--- config.mk ---
export PLATFORM = ihp-sg13g2
export DESIGN_NAME = cmp_ctrl
export DESIGN_NICKNAME = d
export VERILOG_FILES = /design/src/rtl/cmp_ctrl_pkg.sv /design/src/rtl/cmp.sv /design/src/rtl/mix_field.sv /design/src/rtl/cmp_ctrl.sv
export SDC_FILE = /design/constraint.sdc
export NUM_CORES = 1
export LEC_CHECK = 0
export BUFFER_PORTS_ARGS = -buffer_cell sg13g2_buf_4
export CAP_MARGIN = 25
export CORE_MARGIN = 25
export CORE_UTILIZATION = 28
export DETAILED_ROUTE_END_ITERATION = 10
export PLACE_DENSITY_LB_ADDON = 0.05
export SYNTH_ARGS = -nofsm -noshare
export SYNTH_HDL_FRONTEND = slang
export SYNTH_SLANG_ARGS = --single-unit
--- constraint.sdc ---
create_clock -name clk -period 1.45 [get_ports clk]
set_clock_uncertainty 0.15 [all_clocks]
set_input_delay 0.145 -clock clk [delete_from_list [all_inputs] [get_ports clk]]
set_output_delay 0.145 -clock clk [all_outputs]
set_load 0.02 [all_outputs]
--- src/rtl/cmp_ctrl_pkg.sv ---
// Shared definitions for the MIX comparison controller slice: word geometry,
// opcode range, comparison-indicator encodings and sequencer states.
package cmp_ctrl_pkg;

    localparam int unsigned WORD_W    = 31;
    localparam int unsigned MAG_W     = WORD_W - 1;
    localparam int unsigned BYTE_W    = 6;
    localparam int unsigned NUM_BYTES = 5;

    localparam logic [5:0] OP_CMPA = 6'd56;
    localparam logic [5:0] OP_CMPX = 6'd63;

    localparam logic [1:0] CI_EQ = 2'b00;
    localparam logic [1:0] CI_LT = 2'b01;
    localparam logic [1:0] CI_GT = 2'b10;

    typedef enum logic [2:0] {
        ST_IDLE,
        ST_FETCH,
        ST_EXTRACT,
        ST_COMPARE,
        ST_RESULT,
        ST_WB
    } state_e;

endpackage

--- src/rtl/cmp.sv ---
// Sign-magnitude comparison datapath: result captured on cmp_start, held
// until cmp_stop. Zero magnitudes compare equal regardless of sign.
module cmp
    import cmp_ctrl_pkg::*;
(
    input  logic              clk,
    input  logic              rst_n,
    input  logic              cmp_start,
    input  logic              cmp_stop,
    input  logic [WORD_W-1:0] in1,
    input  logic [WORD_W-1:0] in2,
    output logic              greater,
    output logic              less
);

    logic greater_q, greater_d;
    logic less_q, less_d;
    logic s1, s2;
    logic gt, lt;

    // Compare in1 against in2 as signed values; -0 is treated as +0.
    always_comb begin
        s1 = in1[WORD_W-1] & (in1[MAG_W-1:0] != '0);
        s2 = in2[WORD_W-1] & (in2[MAG_W-1:0] != '0);
        gt = 1'b0;
        lt = 1'b0;
        if (s1 != s2) begin
            gt = ~s1;
            lt = s1;
        end else if (!s1) begin
            gt = in1[MAG_W-1:0] > in2[MAG_W-1:0];
            lt = in1[MAG_W-1:0] < in2[MAG_W-1:0];
        end else begin
            gt = in1[MAG_W-1:0] < in2[MAG_W-1:0];
            lt = in1[MAG_W-1:0] > in2[MAG_W-1:0];
        end
        greater_d = greater_q;
        less_d    = less_q;
        if (cmp_start) begin
            greater_d = gt;
            less_d    = lt;
        end else if (cmp_stop) begin
            greater_d = 1'b0;
            less_d    = 1'b0;
        end
    end

    // Result register.
    always_ff @(posedge clk or negedge rst_n) begin
        if (!rst_n) begin
            greater_q <= 1'b0;
            less_q    <= 1'b0;
        end else begin
            greater_q <= greater_d;
            less_q    <= less_d;
        end
    end

    assign greater = greater_q;
    assign less    = less_q;

endmodule

--- src/rtl/mix_field.sv ---
// Field extraction (L:R) from a MIX word: bytes max(L,1)..R right-justified,
// sign kept only when L=0. Purely combinational.
module mix_field
    import cmp_ctrl_pkg::*;
(
    input  logic [WORD_W-1:0] word,
    input  logic [2:0]        l,
    input  logic [2:0]        r,
    output logic [WORD_W-1:0] field
);

    logic [2:0]       lp;
    logic [MAG_W-1:0] keep;
    int unsigned      byte_no;

    // Mask the selected bytes in place, then shift byte R down to byte 5.
    always_comb begin
        lp      = (l == 3'd0) ? 3'd1 : l;
        keep    = '0;
        byte_no = 0;
        for (int unsigned j = 0; j < MAG_W; j++) begin
            byte_no = NUM_BYTES - j / BYTE_W;
            if (byte_no >= 32'(lp) && byte_no <= 32'(r)) begin
                keep[j] = 1'b1;
            end
        end
        field = '0;
        if (r <= 3'd5) begin
            field[MAG_W-1:0] = (word[MAG_W-1:0] & keep) >> (BYTE_W * (NUM_BYTES - 32'(r)));
        end
        field[WORD_W-1] = (l == 3'd0) ? word[WORD_W-1] : 1'b0;
    end

endmodule

--- src/rtl/cmp_ctrl.sv ---
// Sequencer for MIX CMPA/CMP1-6/CMPX: fetches M and the register, extracts
// field (L:R) from both, runs the cmp datapath and owns the CI register.
module cmp_ctrl
    import cmp_ctrl_pkg::*;
#(
    parameter int unsigned ADDR_W = 12
) (
    input  logic              clk,
    input  logic              rst_n,
    input  logic              start,
    input  logic [5:0]        opcode,
    input  logic [5:0]        fspec,
    input  logic [ADDR_W-1:0] addr,
    output logic              busy,
    output logic              done,
    output logic              fault,
    output logic [2:0]        reg_sel,
    input  logic [WORD_W-1:0] reg_data,
    output logic              mem_rd,
    output logic [ADDR_W-1:0] mem_addr,
    input  logic              mem_ack,
    input  logic [WORD_W-1:0] mem_data,
    output logic [1:0]        ci
);

    state_e              state_q, state_d;
    logic [2:0]          reg_sel_q, reg_sel_d;
    logic [2:0]          l_q, l_d;
    logic [2:0]          r_q, r_d;
    logic [ADDR_W-1:0]   addr_q, addr_d;
    logic                fault_q, fault_d;
    logic [WORD_W-1:0]   reg_word_q, reg_word_d;
    logic [WORD_W-1:0]   mem_word_q, mem_word_d;
    logic [WORD_W-1:0]   op1_q, op1_d;
    logic [WORD_W-1:0]   op2_q, op2_d;
    logic [1:0]          ci_q, ci_d;

    logic [WORD_W-1:0]   reg_field, mem_field;
    logic                cmp_start, cmp_stop;
    logic                greater, less;
    logic                illegal;

    mix_field u_field_reg (
        .word  (reg_word_q),
        .l     (l_q),
        .r     (r_q),
        .field (reg_field)
    );

    mix_field u_field_mem (
        .word  (mem_word_q),
        .l     (l_q),
        .r     (r_q),
        .field (mem_field)
    );

    cmp u_cmp (
        .clk       (clk),
        .rst_n     (rst_n),
        .cmp_start (cmp_start),
        .cmp_stop  (cmp_stop),
        .in1       (op1_q),
        .in2       (op2_q),
        .greater   (greater),
        .less      (less)
    );

    assign illegal = (opcode < OP_CMPA) || (fspec[5:3] > fspec[2:0]) || (fspec[2:0] > 3'd5);

    // Next-state and datapath register updates for the command sequence.
    always_comb begin
        state_d    = state_q;
        reg_sel_d  = reg_sel_q;
        l_d        = l_q;
        r_d        = r_q;
        addr_d     = addr_q;
        fault_d    = fault_q;
        reg_word_d = reg_word_q;
        mem_word_d = mem_word_q;
        op1_d      = op1_q;
        op2_d      = op2_q;
        ci_d       = ci_q;
        cmp_start  = 1'b0;
        cmp_stop   = 1'b0;
        unique case (state_q)
            ST_IDLE: begin
                if (start) begin
                    reg_sel_d = opcode[2:0];
                    l_d       = fspec[5:3];
                    r_d       = fspec[2:0];
                    addr_d    = addr;
                    fault_d   = illegal;
                    state_d   = illegal ? ST_WB : ST_FETCH;
                end
            end
            ST_FETCH: begin
                if (mem_ack) begin
                    mem_word_d = mem_data;
                    reg_word_d = reg_data;
                    state_d    = ST_EXTRACT;
                end
            end
            ST_EXTRACT: begin
                op1_d   = reg_field;
                op2_d   = mem_field;
                state_d = ST_COMPARE;
            end
            ST_COMPARE: begin
                cmp_start = 1'b1;
                state_d   = ST_RESULT;
            end
            ST_RESULT: begin
                cmp_stop = 1'b1;
                ci_d     = greater ? CI_GT : (less ? CI_LT : CI_EQ);
                state_d  = ST_WB;
            end
            ST_WB: begin
                state_d = ST_IDLE;
            end
            default: state_d = ST_IDLE;
        endcase
    end

    // State and operand registers; reset aborts any command in flight.
    always_ff @(posedge clk or negedge rst_n) begin
        if (!rst_n) begin
            state_q    <= ST_IDLE;
            reg_sel_q  <= '0;
            l_q        <= '0;
            r_q        <= '0;
            addr_q     <= '0;
            fault_q    <= 1'b0;
            reg_word_q <= '0;
            mem_word_q <= '0;
            op1_q      <= '0;
            op2_q      <= '0;
            ci_q       <= CI_EQ;
        end else begin
            state_q    <= state_d;
            reg_sel_q  <= reg_sel_d;
            l_q        <= l_d;
            r_q        <= r_d;
            addr_q     <= addr_d;
            fault_q    <= fault_d;
            reg_word_q <= reg_word_d;
            mem_word_q <= mem_word_d;
            op1_q      <= op1_d;
            op2_q      <= op2_d;
            ci_q       <= ci_d;
        end
    end

    assign busy     = (state_q != ST_IDLE);
    assign done     = (state_q == ST_WB);
    assign fault    = (state_q == ST_WB) && fault_q;
    assign mem_rd   = (state_q == ST_FETCH);
    assign mem_addr = addr_q;
    assign reg_sel  = reg_sel_q;
    assign ci       = ci_q;

endmodule

After elaboration in Yosys (flattened, before gate mapping):

Index checks and enable logic that the tools add are counted.

* equal/unequal tests: 8
* bitwise operators: 5
* shift operators: 2
* add/sub/neg operators: 1
* magnitude comparators: 16
* reduce and logical (&&, ||, !) cells: 17
* multiply operators: 1
* mux-type cells: 25
* div/mod/pow operators: 0

Operator list (number)
* $shr A30 B32 Y30: 2
* $and A30 B30 Y30: 2
* $mux W30: 2
* $reduce_bool A30 Y1: 2
* $mul A2 B32 Y31 const A: 1
* $gt A30 B30 Y1: 1
* $lt A30 B30 Y1: 1
* $mux W1: 17
* $pmux W3 S5: 1
* $mux W3: 4
* $eq A3 B2 Y1 const B: 2
* $eq A3 B3 Y1 const B: 2
* $ge A2 B3 Y1 const A: 2
* $ge A3 B3 Y1 const A: 2
* $le A2 B3 Y1 const A: 2
* $le A3 B3 Y1 const A: 2
* $logic_and A1 B1 Y1: 6
* $logic_not A3 Y1: 2
* $lt A6 B6 Y1 const B: 1
* $reduce_and A2 Y1: 3
* $sub A3 B3 Y4 const A: 1
* $eq A3 B1 Y1 const B: 1
* $ge A1 B3 Y1 const A: 1
* $gt A3 B3 Y1: 1
* other kinds (12): 14

* output and inout port bits: 21
* bits in writable memories: 0
* memories: 0
* input port bits: 90
* memory bits (read-only): 0
* logic and storage cells: 88
* latch bits: 0
* flip-flop bits (word level): 153

Longest topological paths before layout:

Gate-level depths: netlist (run 1).

* word-level depth: 8
* gate-level depth with buffers: 11
* depth with buffers taken out: 8

By module:

Synthesis (run 1) repeated with hierarchy kept, for this count alone.

* cells, all modules: 874
* area, all modules: 16244.6 sq um

By module, submodules not included
* cmp_ctrl: cells an instance 356, area each 10946.2 sq um, times used 1, sequential area each 7397.3 sq um
* mix_field at u_field_mem: cells an instance 186, area each 1926.4 sq um, times used 1, sequential area each 0.0 sq um
* mix_field at u_field_reg: cells an instance 176, area each 1762.8 sq um, times used 1, sequential area each 0.0 sq um
* cmp: cells an instance 156, area each 1609.3 sq um, times used 1, sequential area each 98.0 sq um

Least setup slack after synthesis (run 1):

No wires, ideal clock.

* kind: reg-to-reg
* start point: reg r_q[1]
* end point: reg op2_q[14]
* slack: 43 ps
* cell stages (with the launch flop): 11
* arrival time: 1127 ps
* setup time: 130 ps
* data required time: 1170 ps
* period minus slack after synthesis: 1407 ps
* path buffers: 2
* cell sequence: dfrbpq_1 > buf_8 > nor3_1 > nor4_2 > nor2b_2 > buf_4 > a22oi_1 > mux2_1 > nor2_1 > o21ai_1 > o21ai_1

* cells in the longest elaborated chain, start to end: 6
* elaborated cells between the ends (all ways): 21
* those cells by class: add/sub (1); mul (1); order compare (6); shift (1); mux (6); bitwise (1); reduce/logical (5)

RTL lines
* from (decl): RTL line cmp_ctrl.sv:29 `logic [2:0] r_q, r_d;`
* from (signal assigned): RTL line cmp_ctrl.sv:142 `r_q <= r_d;`
* branches (longest 5 deep; another with $mul A2 B32 Y31)
* $mux W30 *: RTL line mix_field.sv:28 `if (r <= 3'd5) begin`
* to (signal assigned): RTL line cmp_ctrl.sv:148 `op2_q <= op2_d;`
* to (decl): RTL line cmp_ctrl.sv:35 `logic [WORD_W-1:0] op2_q, op2_d;`

Mark *: on every way between the ends.
A chain may end at the register's enable or synchronous reset.

Worst setup path after layout (run 1):

* start point: reg op2_q[29]
* end point: reg u_cmp.greater_q (netlist: u_cmp.greater)

* cells in the longest elaborated chain, start to end: 5
* elaborated cells between the ends (all ways): 8
* those cells by class: order compare (2); eq/ne (1); mux (3); bitwise (1); reduce/logical (1)

RTL lines
* branches (longest 3 deep; another with $gt A30 B30 Y1)
* $mux W1 *: RTL line cmp.sv:27 `if (s1 != s2) begin`
* $mux W1 *: RTL line cmp.sv:39 `if (cmp_start) begin`
* to (signal assigned): RTL line cmp.sv:54 `greater_q <= greater_d;`
* to (decl): RTL line cmp.sv:16 `logic greater_q, greater_d;`

Marked as above.

==> metrics.txt, run 1 <==
status complete, but fails checks; violated checks fanout limit, setup timing; unrepaired setup endpoints after global routing true; Layout area overhead 49.1%; Gate power share 42.7%; Top FF cell, synth dfrbpq_1; clock-pin slew of the registers on the worst-case setup and hold paths 0.03 ns; die height 285 microns; Netlist cell types 32; TritonCTS buffer count 49; share of the synthesized area in the top cell type 48.6%; reg2reg start op2_q[29]; IO Count 111; Initial Util 28.6%; Worst Path Max Fanout 3; fin area 23000 sq um; critical path arrival 1.71 ns; CTS H-tree lvls 5; initial antenna violation count 0; HP Class reg -> reg; share of cells above drive strength 1 26.8%; WP data required 1.55 ns; Simple-Gate Fraction of Synth Area 14.0%; Synth area leader dfrbpq_1; YS warnings 1; crit end category register; Vias/cell 6.03; TAP cells 0; internal power 17.0 mW; final setup vio count 42; post-synthesis cell count 888; Cell Pwr Density 1080 nW/um^2; Sw Ratio 31.5%; Antenna Cells 0; post-DP HPWL 37100 microns; Mapped Nets 978; Sink Count 153; mux cell area share after synthesis 14.1%; nets@finish 1497; Clock Path Buffers 3; post-layout min period 1.61 ns; max-fanout violation count 1; DIE AREA 81000 sq um; Post-Route WL 46600 microns; vias in the first global route 9169; leak pwr 2120 nW; drc violations 0; Slew @ Worst Pin 0.303 ns; pin count of the biggest net entering global routing 17; first-pass GRT wire length 68000 microns; total track usage 7.54%; fin crit share 111%; final worst setup slack -0.161 ns; Hold Startpoint ci[0]; crit path launch type register; f_max 0.621 GHz; Initial DRC Count 487; total number of vias 8508; Clock power frac 19.6%; Compound-Gate Fraction of Synth Area 15.7%; overall power 24.9 mW; reg-to-reg setup timing slack -0.16 ns; synth top area cells dfrbpq_1 49%, mux2_1 14%, o21ai_1 4.7%; wire length per cell 33.0 microns; Syn Area/Cell 17.4 sq um; Seq/Total Area, Yosys 48.6%; number of max-slew violations in the final report 0; RR Endpoint u_cmp.greater; TritonRoute pass-1 iters 5; part of the power in registers 37.7%; Max-Cap Viols 0; FF+latch area 7510 sq um; Antenna Nets Post-Route 0; Psw 7.83 mW; xor/xnor share of the synthesized area 1.51%; final hold violations 0; CTS root buf buf_8; placed cell area 19000 sq um; IO buf count 110; Hold EP ci[0]; CP Class reg -> reg; worst rel slew slack 87.9%; fill cell instance count of the final layout 3339; TritonCTS clock tree done; Clock Latency Late Sink 0.39 ns; Post-Syn Area 15400 sq um; largest family of logic cells by synthesized area compound AO/OA/AOI/OAI gates; synthesis-stage register bit count 153; FF-to-FF path depth 10; Core Area 54000 sq um; site row count 61; gr ovfl total 0; worst vdd ir 27.3 mV; hold-critical path depth 2; area of the multi-input gates 7320 sq um; Die Span X 285 microns; gpl congestion 0.491
per-stage QoR:
step | cells | utilization, % | setup slack, ns | setup TNS [ns] | hold slack (ns)
after floorplan | 888 | - | 0.0426 | 0 | 0.0920
after global placement | 1226 | 35.1 | -0.239 | -5.80 | 0.131
after detailed placement | 1226 | 35.1 | -0.247 | -5.73 | 0.130
after CTS | 1400 | 41.8 | -0.162 | -3.59 | 0.139
after global routing | 1412 | 42.6 | -0.277 | -5.58 | 0.100
final | 1412 | 42.6 | -0.161 | -2.65 | 0.135
worst max-delay path, stage by stage (launching register included):
cell	delay (ns)
dfrbpq_1	0.19
nand2b_1	0.09
nand4_1	0.11
buf_2	0.11
or4_1	0.16
nor4_2	0.17
buf_2	0.15
inv_2	0.04
a21oi_2	0.07
o21ai_1	0.09
a221oi_1	0.15
cell usage in the layout, fill, tap and decap left out, types with 13 or more instances in the layout:
master and instances:
mux2_1 116, nor4_1 16, and2_1 15, nor2b_1 18, nor2_2 25, buf_4 118
dlygate4sd3_1 90, a21o_1 20, buf_16 16, a21oi_1 13, nand2b_1 27, buf_2 81
buf_1 213, nand2_1 44, o21ai_1 80, a22oi_1 63, dfrbpq_1 146, nor2_1 27
nand3_1 13, a221oi_1 30, buf_8 69, a21oi_2 21, inv_1 56
cell usage after synthesis (13+ instances only):
library cell	instances
a21o_1	21
a21oi_1	34
a221oi_1	30
a22oi_1	63
and2_1	16
buf_1	44
buf_2	18
dfrbpq_1	153
inv_1	55
mux2_1	120
nand2_1	54
nand2b_1	31
nand3_1	13
nor2_1	51
nor2b_1	25
nor4_1	18
o21ai_1	80
power by group through the flow:
| stage | Clock, mW | Combinational (mW) | Sequential, mW |
|---|---|---|---|
| after floorplan | 0 | 5.46 | 9.00 |
| after global placement | 0 | 9.25 | 9.45 |
| after detailed placement | 0 | 9.18 | 9.44 |
| after CTS | 4.92 | 10.1 | 9.41 |
| after global routing | 5.15 | 11.6 | 9.60 |
| final | 4.87 | 10.6 | 9.39 |
worst max-delay path by stage:
stage	from	endpoint	slack, ns	cells after the start
floorplan	r_q[1]	op2_q[14]	0.04	10
global placement	op2_q[12]	u_cmp.greater	-0.24	9
detailed placement	op2_q[12]	u_cmp.greater	-0.25	9
CTS	op1_q[29]	u_cmp.greater	-0.16	9
global route	op2_q[12]	u_cmp.greater	-0.28	9
finish	op2_q[29]	u_cmp.greater	-0.16	10
flip-flops by register name (all words and copies together) (netlist names), 3 cells and up:
signal and count:
reg_sel 3, reg_word_q 31, r_q 3, op1_q 31, l_q 3, op2_q 31, mem_word_q 31, mem_addr 12
state_q 3
area by class of cell:
cell class | instances | area share [%]
clock buffers | 49 | 6.54
clock inverters | 7 | 0.166
inverters | 56 | 1.38
multi-input cells | 609 | 31.8
flip-flops and latches | 153 | 32.6
repair buffers | 538 | 27.4
routing by layer:
metal	wire length, microns	up-vias	part of all wire [%]	track usage, %
Metal5	0	-	0	0
Metal4	1360	0	2.9	0.227
Metal3	20800	184	45	12.4
Metal2	24400	3993	52	18.2
Metal1	-	4331	-	-
repair_timing:
action | 4_1_cts | 5_1_grt
cloned | 0 | 0
setup endpoints to repair | 50 | 81
setup buffers | 31 | 19
hold buffers | 90 | 0
gates resized for setup | 83 | 82
pin swaps | 46 | 43
endpoints found under the hold margin | 91 | 0
kinds of logic (layout without fill, tap and decap cells):
kind of cell / after synthesis / in the layout
AND/OR/NAND/NOR: 245 / 245
XOR/XNOR: 16 / 16
AO/OA/AOI/OAI: 228 / 228
flip-flops: 153 / 153
buffers and inverters: 126 / 650
multiplexers: 120 / 120
No activity file was read; power rests on OpenSTA's default activity.
==> run 2: changes to the inputs <==
PLACE_DENSITY = 0.45   (was default)
PLACE_DENSITY_LB_ADDON = default   (was 0.05)
SETUP_SLACK_MARGIN = 0.15   (was default)
==> metrics.txt, run 2 (synthesized netlist as in run 1, its figures left out) <==
HP Class reg -> reg; vias in the first global route 8882 (-3.1%); critical path cell sequence buf_2 > xnor2_1 > buf_1 > nor2_2 > and2_2 > buf_2 > buf_2 > a22oi_1 > nor2_2 > o21ai_1 > o21ai_1 > mux2_1; Vias/cell 6.02 (-0.12%); Critical-path top delay cell dfrbpq_2; Worst Path Buf+Inv 4 (+1); Metal4 usage 0.359% (+0.13 points); CTS H-tree lvls 5 (unchanged); first-pass GRT wire length 66000 microns (-3.0%); Metal3 global-route usage 11.1% (-1.3 points); CP Class reg -> reg; die height 285 microns (unchanged); share of cells above drive strength 1 25.4% (-1.4 points); drc violations 0 (unchanged); Most common cell on crit path buf_2; max-fanout violation count 1 (unchanged); Max-Cap Viols 0 (unchanged); GRT busiest layer Metal2; gpl congestion 0.499 (+1.6%); post-layout min period 1.63 ns (+0.0162 ns); site row count 61 (unchanged); most frequent cells in the layout 238 x buf_1, 143 x dfrbpq_1, 118 x mux2_1; placed cell area 19000 sq um (+0.44%); TritonRoute pass-1 iters 5 (unchanged); most common cell after layout, fill and taps aside buf_1; violated checks fanout limit, setup timing; length of routed Metal4 wiring 2140 microns (+57%); Largest stage delay, worst path 0.19 ns (about the same); clock-pin slew of the registers on the worst-case setup and hold paths 0.03 ns (about the same); fin area 23300 sq um (+1.1%); fin crit share 112% (+1.1 points); leak pwr 2120 nW (+0.19%); TAP cells 0 (unchanged); Clock Latency Late Sink 0.38 ns (about the same); unrepaired setup endpoints after global routing true; DIE AREA 81000 sq um (unchanged); worst rel slew slack 89.0% (+1.1 points); Antenna Cells 0 (unchanged); Antenna Nets Post-Route 0 (unchanged); worst vdd ir 14.6 mV (-46%); CTS root buf buf_8; gr ovfl total 0 (unchanged); total track usage 7.25% (-0.29 points); Post-Route WL 45200 microns (-2.9%); total number of vias 8642 (+1.6%); IO Count 111 (unchanged); Clock Path Buffers 3 (unchanged); Sink Count 153 (unchanged); Slew @ Worst Pin 0.275 ns (-0.0279 ns); Initial Util 28.6% (unchanged); final worst setup slack -0.178 ns (-0.0162 ns); number of max-slew violations in the final report 0 (unchanged); initial antenna violation count 0 (unchanged); WP data required 1.56 ns (about the same); Cell Pwr Density 1070 nW/um^2 (-0.65%); IO buf count 110 (unchanged); pin count of the biggest net entering global routing 17 (unchanged); Worst Path Max Fanout 6 (+3); Crit path max-delay family buffers and inverters; Initial DRC Count 441 (-9.4%); TritonCTS buffer count 49 (unchanged); wire length per cell 31.5 microns (-4.6%); TritonCTS clock tree done; nets@finish 1519 (+1.5%); f_max 0.614 GHz (-1.0%); Layout area overhead 50.8%; final hold violations 0 (unchanged); critical path arrival 1.73 ns (+0.02 ns); hold slack 0.135 ns (-0.0000280 ns); final setup vio count 52 (+24%); Metal2 wire length 24100 microns (-1.1%); Global Route Metal2 Usage 18.3% (+0.16 points); crit path launch type register; Core Area 54000 sq um (unchanged); post-DP HPWL 36000 microns (-2.8%); Metal3 wire length 19000 microns (-9.0%); status complete, but fails checks; Die Span X 285 microns (unchanged); crit end category register
run 2: cell types whose count changed in the layout (fill, tap and decap cells not counted), moves of 5 or more:
| cell | change |
|---|---|
| a21oi_2 | -7 |
| buf_16 | +10 |
| buf_8 | -14 |
| buf_2 | +5 |
| nand2_2 | -5 |
| nand2_1 | +5 |
| buf_1 | +25 |
| a21oi_1 | +7 |
run 2: metal layers:
layer / part of all wire (%) / up-vias
Metal2: 53 / 4010
Metal5: 0 / -
Metal3: 42 / 250
Metal1: - / 4382
Metal4: 4.7 / 0
run 2: where the power goes:
group | internal (mW) | total, mW | switching (mW)
Combinational | 5.69 | 10.8 | 5.12
Sequential | 8.25 | 9.34 | 1.09
Clock | 3.30 | 4.84 | 1.54
Total | 17.2 | 25.0 | 7.75
run 2: path summary, 6_finish.rpt:
path,from,end,slack (ns),depth (start not counted)
setup / recovery,r_q[2],op1_q[13],-0.18,12
hold / removal,ci[0],ci[0],0.13,2
setup reg to reg,r_q[2],op1_q[13],-0.18,12
hold reg to reg,ci[0],ci[0],0.13,2
max in group asynchronous,rst_n,u_cmp.less,0.29,5
min in group asynchronous,rst_n,mem_addr[11],0.36,3
run 2: worst min-delay path, delay by kind of cell (launching register included):
family / cells / cell delay [ns]
AND/OR/NAND/NOR: 1 / 0.04
flip-flops: 1 / 0.18
AO/OA/AOI/OAI: 1 / 0.04
run 2: per-stage QoR:
step | util (%) | cells | power, mW | setup TNS [ns] | worst slack, ns
CTS | 42.0 | 1417 | 24.4 | -3.84 | -0.131
finish | 43.1 | 1436 | 25.0 | -4.99 | -0.178
detailed placement | 35.2 | 1234 | 18.6 | -6.54 | -0.244
floorplan | - | 888 | 14.7 | 0 | 0.0497
global route | 43.1 | 1436 | 26.3 | -10.21 | -0.255
global placement | 35.2 | 1231 | 18.7 | -5.50 | -0.211
run 2: repair_timing:
action,4_1_cts,5_1_grt
pin swaps,30,34
resized for setup,76,64
setup buffers,35,19
hold endpoints to repair,89,0
endpoints found under the setup margin,106,112
hold buffers,90,0
run 2: layout make-up:
| cell class | count | area [sq um] |
|---|---|---|
| fill | 3240 | 30700 |
| sequential | 153 | 7510 |
| multi-input combinational | 609 | 7260 |
| timing repair buffer | 560 | 6620 |
| clock buffer | 51 | 1520 |
| inverter | 56 | 314 |
| clock inverter | 7 | 38.1 |
==> run 3: changes to the inputs <==
CELL_PAD_IN_SITES_DETAIL_PLACEMENT = 1   (was default)
CELL_PAD_IN_SITES_GLOBAL_PLACEMENT = 2   (was default)
PLACE_DENSITY = 0.62   (was 0.45)
==> metrics.txt, run 3 (synthesized netlist as in run 1, its figures left out) <==
WP data required 1.56 ns (about the same); Worst Path Max Fanout 3 (-3); Antenna Cells 0 (unchanged); Largest stage delay, worst path 0.30 ns (+0.11 ns); CTS H-tree lvls 5 (unchanged); die height 285 microns (unchanged); IO buf count 110 (unchanged); site row count 61 (unchanged); CP Class reg -> reg; Die Span X 285 microns (unchanged); critical path cell sequence xor2_1 > nor4_2 > buf_2 > buf_1 > o21ai_1 > a21oi_1 > a221oi_1 > and3_1 > o21ai_1 > a21o_1; nets@finish 1499 (-1.3%); pin count of the biggest net entering global routing 17 (unchanged); critical path arrival 1.73 ns (about the same); final hold violations 0 (unchanged); IO Count 111 (unchanged); FF+latch area 7520 sq um (about the same); area of the multi-input gates 7350 sq um (+1.2%); Max-Cap Viols 0 (unchanged); HP Class in -> reg; violated checks fanout limit, setup timing; TritonCTS clock tree done; vias in the first global route 9064 (+2.0%); Slew @ Worst Pin 0.318 ns (+0.0427 ns); Antenna Nets Post-Route 0 (unchanged); first-pass GRT wire length 69600 microns (+5.5%); crit path launch type register; TAP cells 0 (unchanged); crit end category register; hold slack 0.0518 ns (-0.0829 ns); post-layout min period 1.62 ns (-0.00572 ns); Sink Count 153 (unchanged); share of cells above drive strength 1 28.1% (+2.6 points); Post-Route WL 48000 microns (+6.0%); post-DP HPWL 37900 microns (+5.3%); Most common cell on crit path o21ai_1; total track usage 7.67% (+0.42 points); final worst setup slack -0.172 ns (+0.00572 ns); DIE AREA 81000 sq um (unchanged); gr ovfl total 0 (unchanged); Initial Util 28.6% (unchanged); most common cell after layout, fill and taps aside buf_1; fill cell instance count of the final layout 3614 (+12%); most frequent cells in the layout 210 x buf_1, 140 x dfrbpq_1, 116 x mux2_1; worst vdd ir 18.6 mV (+27%); f_max 0.617 GHz (+0.35%); final setup vio count 52 (unchanged); leak pwr 2000 nW (-5.7%); Cell Pwr Density 1080 nW/um^2 (+0.67%); wire length per cell 33.9 microns (+7.6%); worst rel slew slack 87.3% (-1.7 points); gpl congestion 0.495 (-0.74%); Critical-path top delay cell a221oi_1; Clock Path Buffers 3 (unchanged); Layout area overhead 51.7%; Initial DRC Count 555 (+26%); TritonCTS buffer count 49 (unchanged); CTS root buf buf_8; clock-pin slew of the registers on the worst-case setup and hold paths 0.03 ns (about the same); fin crit share 112% (-0.39 points); utilization after layout 43.3% (+0.24 points); status complete, but fails checks; total number of vias 8484 (-1.8%); initial antenna violation count 0 (unchanged); Vias/cell 6.00 (-0.37%); TritonRoute pass-1 iters 5 (unchanged); number of max-slew violations in the final report 0 (unchanged); max-fanout violation count 1 (unchanged); Clock Latency Late Sink 0.37 ns (about the same); unrepaired setup endpoints after global routing true; drc violations 0 (unchanged); Core Area 54000 sq um (unchanged)
==> run 3: report_power, final <==
| part | internal [mW] | total, mW | switching, mW |
|---|---|---|---|
| clock | 3.29 | 4.82 | 1.53 |
| sequential | 8.26 | 9.55 | 1.29 |
| combinational | 5.78 | 10.9 | 5.15 |
| total | 17.3 | 25.3 | 7.97 |
==> run 3: cell type report <==
| class | instances | area share, % |
|---|---|---|
| Clock buffer | 50 | 6.46 |
| Inverter | 56 | 1.40 |
| Multi-Input combinational cell | 609 | 31.4 |
| Sequential cell | 153 | 32.1 |
| Timing Repair Buffer | 540 | 28.4 |
| Clock inverter | 7 | 0.163 |
==> run 3: final timing paths <==
kind | from | endpoint | slack (ns) | depth (start not counted)
worst max-delay path | op2_q[13] | u_cmp.less | -0.17 | 10
worst min-delay path | fspec[2] | r_q[2] | 0.05 | 3
min in group asynchronous | rst_n | reg_word_q[18] | 0.37 | 3
worst max register to register | op2_q[13] | u_cmp.less | -0.17 | 10
max in group asynchronous | rst_n | op2_q[30] | 0.42 | 4
worst min register to register | ci[0] | ci[0] | 0.14 | 2
==> run 3: per-layer routing <==
layer   GRT usage [%]  share of wire, %  vias to the layer above  wire, microns
Metal4         0.0792               3.3                        2           1580
Metal3           11.6                41                      170          19800
Metal1              -                 -                     4349              -
Metal2           19.8                55                     3963          26600
Metal5              0             0.040                        -             19
==> run 3: worst max-delay path: cells and delay by family, from the launching register on <==
family          cells  cell delay (ns)
compound gates      5             0.60
simple gates        2             0.27
buf+inv             2             0.16
flops               1             0.18
xor+xnor            1             0.15
==> run 3: metrics by stage <==
| stage | cells | setup slack [ns] | area, sq um | setup TNS [ns] | power, mW |
|---|---|---|---|---|---|
| CTS | 1380 | -0.179 | 22700 | -4.56 | 24.7 |
| global placement | 1195 | -0.246 | 18800 | -6.75 | 18.6 |
| global route | 1415 | -0.291 | 23400 | -8.91 | 26.7 |
| finish | 1415 | -0.172 | 23400 | -4.22 | 25.3 |
| floorplan | 888 | 0.0497 | 15500 | 0 | 14.7 |
| detailed placement | 1195 | -0.258 | 18800 | -7.76 | 18.7 |
==> run 3: what timing repair did <==
action,4_1_cts,5_1_grt
hold buffers,89,0
pin swaps,47,77
setup buffers,39,35
gates resized for setup,111,82
hold endpoints to repair,90,0
endpoints found under the setup margin,111,104
